**src/rtl/sfr_array.sv**
```systemverilog
// sfr_array: parameterised serial-in/parallel-out shift register.
//
// A linear array of WIDTH plain D flip-flops. Each rising edge the register
// either clears, loads a parallel word, shifts one serial bit in (up or
// down), or holds. There is no wrap-around: the bit shifted out is lost.
//
// Ports:
//   i_clk    sole clock, all state changes on the rising edge
//   i_rst_n  synchronous active-low reset, clears every stage
//   i_d      serial data in
//   i_en     shift enable (1 = shift this edge, 0 = hold)
//   i_dir    direction: 0 = up (i_d enters q[0]), 1 = down (i_d enters q[WIDTH-1])
//   i_load   synchronous parallel load strobe, wins over shifting
//   i_pd     parallel load data
//   q        register contents straight from the flip-flops
//   o_so     serial out: the bit the next shift in the current direction discards
module sfr_array #(
  parameter int WIDTH = 4
) (
  input  logic             i_clk,
  input  logic             i_rst_n,
  input  logic             i_d,
  input  logic             i_en,
  input  logic             i_dir,
  input  logic             i_load,
  input  logic [WIDTH-1:0] i_pd,
  output logic [WIDTH-1:0] q,
  output logic             o_so
);

  // One storage element per stage, each written by exactly one process.
  logic stage_q [WIDTH];

  genvar i;
  generate
    for (i = 0; i < WIDTH; i++) begin : g_stage
      logic up_in;
      logic down_in;

      // Neighbour wiring: the end stages take the serial input instead of a
      // neighbour, which is what makes the chain open-ended rather than a ring.
      if (i == 0) begin : g_up_first
        assign up_in = i_d;
      end else begin : g_up_mid
        assign up_in = stage_q[i-1];
      end

      if (i == WIDTH-1) begin : g_down_last
        assign down_in = i_d;
      end else begin : g_down_mid
        assign down_in = stage_q[i+1];
      end

      // Priority reset > load > shift > hold; direction is sampled on the
      // same edge it is used, so a direction change costs no bubble.
      always_ff @(posedge i_clk) begin
        if (!i_rst_n) begin
          stage_q[i] <= 1'b0;
        end else if (i_load) begin
          stage_q[i] <= i_pd[i];
        end else if (i_en) begin
          stage_q[i] <= i_dir ? down_in : up_in;
        end
      end

      assign q[i] = stage_q[i];
    end
  endgenerate

  // Serial out depends only on the flops and the direction select.
  assign o_so = i_dir ? stage_q[0] : stage_q[WIDTH-1];

endmodule

```
**config.mk**
```make
export PLATFORM = ihp-sg13g2
export DESIGN_NAME = sfr_array
export DESIGN_NICKNAME = d
export VERILOG_FILES = /design/src/rtl/sfr_array.sv
export SDC_FILE = /design/constraint.sdc
export NUM_CORES = 1
export LEC_CHECK = 0
export BUFFER_PORTS_ARGS = -buffer_cell sg13g2_buf_4
export CAP_MARGIN = 5
export CORE_AREA = 20 20 83 86
export CTS_BUF_LIST = sg13g2_buf_4 sg13g2_buf_8
export CTS_CLUSTER_DIAMETER = 60
export DETAILED_ROUTE_END_ITERATION = 8
export DIE_AREA = 0 0 103 106
export MAX_ROUTING_LAYER = Metal4
export PLACE_DENSITY_LB_ADDON = 0.12
export SLEW_MARGIN = 40
export SYNTH_ARGS = -nofsm -noshare
export SYNTH_HDL_FRONTEND = slang
export SYNTH_SLANG_ARGS = --single-unit
```
**constraint.sdc**
```tcl
create_clock -name i_clk -period 0.8 [get_ports i_clk]
set_clock_uncertainty 0.05 [all_clocks]
set_input_delay 0.04 -clock i_clk [delete_from_list [all_inputs] [get_ports i_clk]]
set_output_delay 0.04 -clock i_clk [all_outputs]
set_load 0.005 [all_outputs]
```
==> results of run 1 <==
==> worst paths after layout <==
check                                   start  slack, ps            end
worst max-delay path            stage_q[1][1]        140           o_so
worst min-delay path                  i_pd[1]         50  stage_q[0][1]
worst max register to register  stage_q[1][1]        150  stage_q[1][0]
worst min register to register  stage_q[1][0]        350  stage_q[1][1]
==> cell usage in the layout (no fill, tap or decap) <==
cell type,count
buf_4,17
tiehi,4
buf_1,1
dfrbpq_1,4
mux2_1,1
o21ai_1,8
nand3b_1,1
a22oi_1,4
nor2b_1,6
and2_1,1
nand2b_1,4
==> layer usage <==
metal	part of all wire (%)	wire [um]	vias to the layer above	track usage, %
Metal1	-	-	150	-
Metal2	55	659	101	4.28
Metal3	45	545	0	3.29
Metal4	0	0	0	0
Metal5	0	0	-	-
==> tightest hold or removal path, cell delays in order <==
cell,delay (ps)
buf_4,60
a22oi_1,80
o21ai_1,50
==> layout make-up <==
class	instances	share of cell area (%)
Timing Repair Buffer	15	29.0
Sequential cell	4	27.0
Clock buffer	3	6.00
Multi-Input combinational cell	25	34.0
Tie cell	4	4.00
==> report_power, final <==
| part | internal, uW | switching, uW | total, uW |
|---|---|---|---|
| Combinational | 61.1 | 32.8 | 94.0 |
| Sequential | 288 | 9.13 | 297 |
| Clock | 136 | 50.1 | 186 |
==> cells by family (layout without fill, tap and decap cells) <==
group                  Yosys count  in the layout  synth area share (%)
DFF                              4              4                  39.0
buffers and inverters            5             18                  10.5
other                            1              4                  1.44
AOI/OAI and AO/OA               12             12                  23.1
muxes                            1              1                  3.61
and+or+nand+nor                 12             12                  22.4
==> stage by stage <==
stage	hold slack [ps]	cell area [sq um]
after floorplan	130	524
after global placement	221	682
after detailed placement	216	682
after CTS	56.0	726
after global routing	79.0	726
final	54.5	726
==> flow_metrics.py, run 1 <==
metrics = {
    "clock_network": {
        "clockBufferDepth": 2,
        "cts_hold_buf": 0,
        "cts_setup_buffers": 0,
        "path_clk_slew_ps": 30,
        "cts-root-buf": "buf_4",
        "cts_made_buffers": 3,
        "htreeDepth": 1,
        "cts_resized": 0,
        "tritoncts": "done",
        "clock-sinks": 4,
        "clk_latency_ps": 150,
    },
    "setup_path": {
        "crit_required_ps": 710,
        "cp_cell_sequence": "mux2_1 -> buf_4",
        "worst_setup_path_end_kind": "primary output",
        "crit_buf_inv": 1,
        "critPathKind": "reg2out",
        "critical-path-top-delay-family": "flip-flops",
        "crit_arrival_ps": 570,
        "r2r_cells": 3,
        "cpPeakStageDelay_ps": 210,
        "critPathLaunchType": "flip-flop",
        "cp_max_fo": 4,
        "crit_cells": 2,
        "crit_slowest_cell": "dfrbpq_1",
    },
    "floorplanning": {
        "pin_count": 15,
        "core_sq_um": 3770,
        "die_h_um": 106,
        "initial_core_util_pct": 13.3,
        "die-area_sq_um": 10900,
        "num_rows": 16,
        "die_x_um": 103,
        "n_tap_cell": 0,
    },
    "synth": {
        "yosysUniqueCellTypes": 11,
        "ys_seq_area_share_pct": 39.0,
        "synth_most_common_cell": "o21ai_1",
        "synth_top_area_share_pct": 39.0,
        "synth_common_cells": "o21ai_1 (8), nor2b_1 (6)",
        "netlist_instances": 35,
        "ys_warn_count": 1,
        "synthFlopType": "dfrbpq_1",
        "avgSynthCellArea_sq_um": 14.4,
        "syn_area_sq_um": 503,
        "synth_area_leaders": "dfrbpq_1 (39%), o21ai_1 (14%), nor2b_1 (11%), a22oi_1 (8.6%), nand2b_1 (7.2%)",
        "yosys_register_bits": 4,
        "yosys.area.top_type": "dfrbpq_1",
    },
    "final_layout": {
        "final_cells": 51,
        "largest_register": "stage_q",
        "regArea_sq_um": 196,
        "largestRegisters": "stage_q x4",
        "fin_util_pct": 19.2,
        "areaGrowthSynthToFinish_pct": 44.4,
        "final_layout_size_suffix_gt1_share_pct": 33.3,
        "multi_input_area_sq_um": 247,
        "fill_cells": 284,
        "n_antenna_cell": 0,
        "nets": 63,
        "largest_reg_flops": 4,
    },
    "timing": {
        "drv_fanout": 0,
        "maxSlewHeadroom_pct": 92.9,
        "layout_setup_ws_ps": 141,
        "slew_viol_final": 0,
        "setup_viol": 0,
        "period_needed_ps": 659,
        "rsz0062_at_grt": "no",
        "tightest_slew_ps": 179,
        "max_freq_mhz": 1520,
        "fin_tns_setup_ps": 0,
        "finalCritPeriodShare_pct": 82.4,
        "hold_viol_final": 0,
    },
    "detailed_routing": {
        "vias_per_cell": 4.92,
        "vias": 251,
        "wirelength_mm": 1.21,
        "avgRoutedWirePerCell_um": 23.6,
        "postRouteAntennaNets": 0,
        "dr.pass1.iters": 2,
        "drt_iter0_markers": 12,
        "drc_errors": 0,
    },
    "global_routing": {
        "grt_pass1_wl_mm": 1.97,
        "overflow": 0,
        "grt_pass1_vias": 312,
        "grt_usage_pct": 2.61,
        "grt_max_degree": 9,
        "grt_antenna_before_repair": 0,
    },
    "power_and_ir_drop": {
        "p_total_uw": 577,
        "ir_worst_vdd_uv": 2570,
        "p_per_area_nw_per_um2": 795,
        "leakagePower_uw": 0.193,
    },
    "place": {
        "portBuffers": 14,
        "place_congestion": 0.601,
        "post-dp-hpwl_mm": 1.07,
        "place_inst": 48,
        "place_ws_ps": 160,
    },
    "hold_path": {
        "hold_path_class": "in2reg",
        "worstHoldPathCells": 3,
    },
    "flow_run": {
        "maxCapViolCount": 0,
    },
    "status": {
        "status": "finished, final reports clean",
    },
}
(Power assumes the default switching activity.)
==> run 2, diff against run 1 <==
Settings changed: ABC_AREA set to 1.
==> run 2 against run 1 <==
Global-route usage increased by 0.19 points. First-iteration DRC count up 67%. Area after synthesis increased by 7.6%. Clock power up 5%. Maximum frequency fell by 0.37%. Design area grew 7.5%. Flip-flop and latch count stayed put. Die area did not move. Sequential share of layout area fell by 1.9 points. Synthesized cell count is 29% higher. Power hardly changed. Combinational power is 8.3% lower.
==> flow_metrics.py, run 2 <==
metrics = {
    "final_layout": {
        "final_layout_size_suffix_gt1_share_pct": 39.3,
        "fin_util_pct": 20.7,
        "final_cell_mix": "buf_4 (17), nand2_1 (16), nand3_1 (12), dfrbpq_1 (4), tiehi (4)",
        "multi_input_area_sq_um": 276,
        "layout_commonest_cell": "buf_4",
        "regArea_sq_um": 196,
        "areaGrowthSynthToFinish_pct": 44.3,
        "largestRegisters": "stage_q x4",
        "largest_reg_flops": 4,
        "fill_cells": 280,
        "largest_register": "stage_q",
        "n_antenna_cell": 0,
        "nets": 73,
    },
    "detailed_routing": {
        "postRouteAntennaNets": 0,
        "metal3WireLength_um": 696,
        "vias": 297,
        "drt_iter0_markers": 20,
        "vias_per_cell": 4.87,
        "wl_metal2_um": 673,
        "avgRoutedWirePerCell_um": 22.4,
        "wirelength_mm": 1.37,
        "dr.pass1.iters": 2,
        "drc_errors": 0,
        "dr_wl_metal4_um": 0,
    },
    "global_routing": {
        "overflow": 0,
        "grt_pass1_vias": 354,
        "grt_max_degree": 7,
        "grt_usage_pct": 2.80,
        "grt_antenna_before_repair": 0,
        "grt_pass1_wl_mm": 2.20,
    },
    "floorplanning": {
        "core_sq_um": 3770,
        "die-area_sq_um": 10900,
        "die_h_um": 106,
        "pin_count": 15,
        "n_tap_cell": 0,
        "num_rows": 16,
        "initial_core_util_pct": 14.3,
        "die_x_um": 103,
    },
    "place": {
        "place_ws_ps": 214,
        "place_congestion": 0.629,
        "post-dp-hpwl_mm": 1.17,
        "portBuffers": 14,
    },
    "timing": {
        "maxSlewHeadroom_pct": 96.3,
        "tightest_slew_ps": 93.3,
        "slew_viol_final": 0,
        "rsz0062_at_grt": "no",
        "finalCritPeriodShare_pct": 82.7,
        "drv_fanout": 0,
        "period_needed_ps": 662,
        "hold_viol_final": 0,
        "layout_setup_ws_ps": 138,
        "max_freq_mhz": 1510,
        "fin_tns_setup_ps": 0,
        "setup_viol": 0,
    },
    "synth": {
        "synth_most_common_cell": "nand2_1",
        "avgSynthCellArea_sq_um": 12.0,
        "synthFlopType": "dfrbpq_1",
        "synth_top_area_share_pct": 36.2,
        "netlist_instances": 45,
        "yosysUniqueCellTypes": 10,
        "ys_warn_count": 1,
        "yosys_register_bits": 4,
        "synth_common_cells": "nand2_1 (16), nand3_1 (12), buf_1 (4), dfrbpq_1 (4), inv_2 (3)",
        "ys_seq_area_share_pct": 36.2,
        "synth_area_leaders": "dfrbpq_1 (36%), nand2_1 (21%), nand3_1 (20%), buf_1 (5.4%), inv_2 (4.0%)",
        "yosys.area.top_type": "dfrbpq_1",
        "syn_area_sq_um": 541,
    },
    "setup_path": {
        "cpPeakStageDelay_ps": 210,
        "crit_slowest_cell": "dfrbpq_1",
        "cp_cell_sequence": "mux2_1 -> buf_4",
        "r2r_cells": 4,
        "crit_arrival_ps": 570,
        "worst_setup_path_end_kind": "primary output",
        "crit_buf_inv": 1,
        "critical-path-top-delay-family": "flip-flops",
        "crit_cells": 2,
        "critPathKind": "reg2out",
        "crit_required_ps": 710,
        "cp_max_fo": 4,
        "critPathLaunchType": "flip-flop",
    },
    "clock_network": {
        "cts_made_buffers": 3,
        "cts-root-buf": "buf_4",
        "htreeDepth": 1,
        "cts_hold_buf": 0,
        "cts_resized": 0,
        "clockBufferDepth": 2,
        "cts_setup_buffers": 0,
        "clock-sinks": 4,
        "tritoncts": "done",
        "clk_latency_ps": 160,
        "path_clk_slew_ps": 30,
    },
    "flow_run": {
        "maxCapViolCount": 0,
    },
    "hold_path": {
        "worstHoldPathCells": 3,
        "hold_path_class": "in2reg",
    },
    "status": {
        "status": "finished, final reports clean",
    },
    "power_and_ir_drop": {
        "p_per_area_nw_per_um2": 739,
        "leakagePower_uw": 0.190,
        "ir_worst_vdd_uv": 1740,
    },
}
==> run 2: per-layer routing <==
| layer | vias up | GRT usage [%] | part of all wire (%) |
|---|---|---|---|
| Metal5 | - | - | 0 |
| Metal4 | 0 | 0 | 0 |
| Metal3 | 0 | 3.06 | 51 |
| Metal2 | 126 | 5.24 | 49 |
| Metal1 | 171 | - | - |
==> run 2: per-stage QoR <==
| stage | instance area, sq um | power, uW | cells | hold WS, ps |
|---|---|---|---|---|
| 2_1_floorplan | 562 | 328 | 48 | 115 |
| 3_3_place_gp | 737 | 387 | 58 | 199 |
| 3_5_place_dp | 737 | 385 | 58 | 197 |
| 4_1_cts | 780 | 581 | 61 | 31.7 |
| 5_1_grt | 780 | 610 | 61 | 46.0 |
| 6_report | 780 | 576 | 61 | 32.2 |
==> run 2: worst paths after layout <==
path	start	endpoint	slack, ps
max	stage_q[1][1]	o_so	140
max reg2reg	stage_q[0][1]	stage_q[0][0]	210
min reg2reg	stage_q[0][1]	stage_q[0][1]	310
min	i_pd[0]	stage_q[0][0]	30
==> run 2: power by group <==
part	total (uW)	internal [uW]	switching, uW
Sequential	294	286	8.32
Clock	196	136	59.6
Combinational	86.2	50.1	36.1
Total	576	472	104
==> run 2: kinds of logic (layout without fill, tap and decap cells) <==
logic type    Yosys count  after routing  synth area share [%]
simple gates           31             31                  47.7
buf+inv                 8             21                  11.4
other cells             1              4                  1.34
flops                   4              4                  36.2
mux                     1              1                  3.36
==> run 2: worst register-to-register path, stage delays in order, from the launching register on <==
cell and delay, ps:
dfrbpq_1 210, nand2_1 60, nand2_1 50, nand2_1 60, nand3_1 40
==> run 2: final cells by class <==
class / count / share of cell area, %
multi-input cells: 32 / 35.3
repair buffers: 14 / 26.0
flip-flops and latches: 4 / 25.1
clock buffers: 3 / 5.58
inverters: 4 / 4.19
tie cells: 4 / 3.72
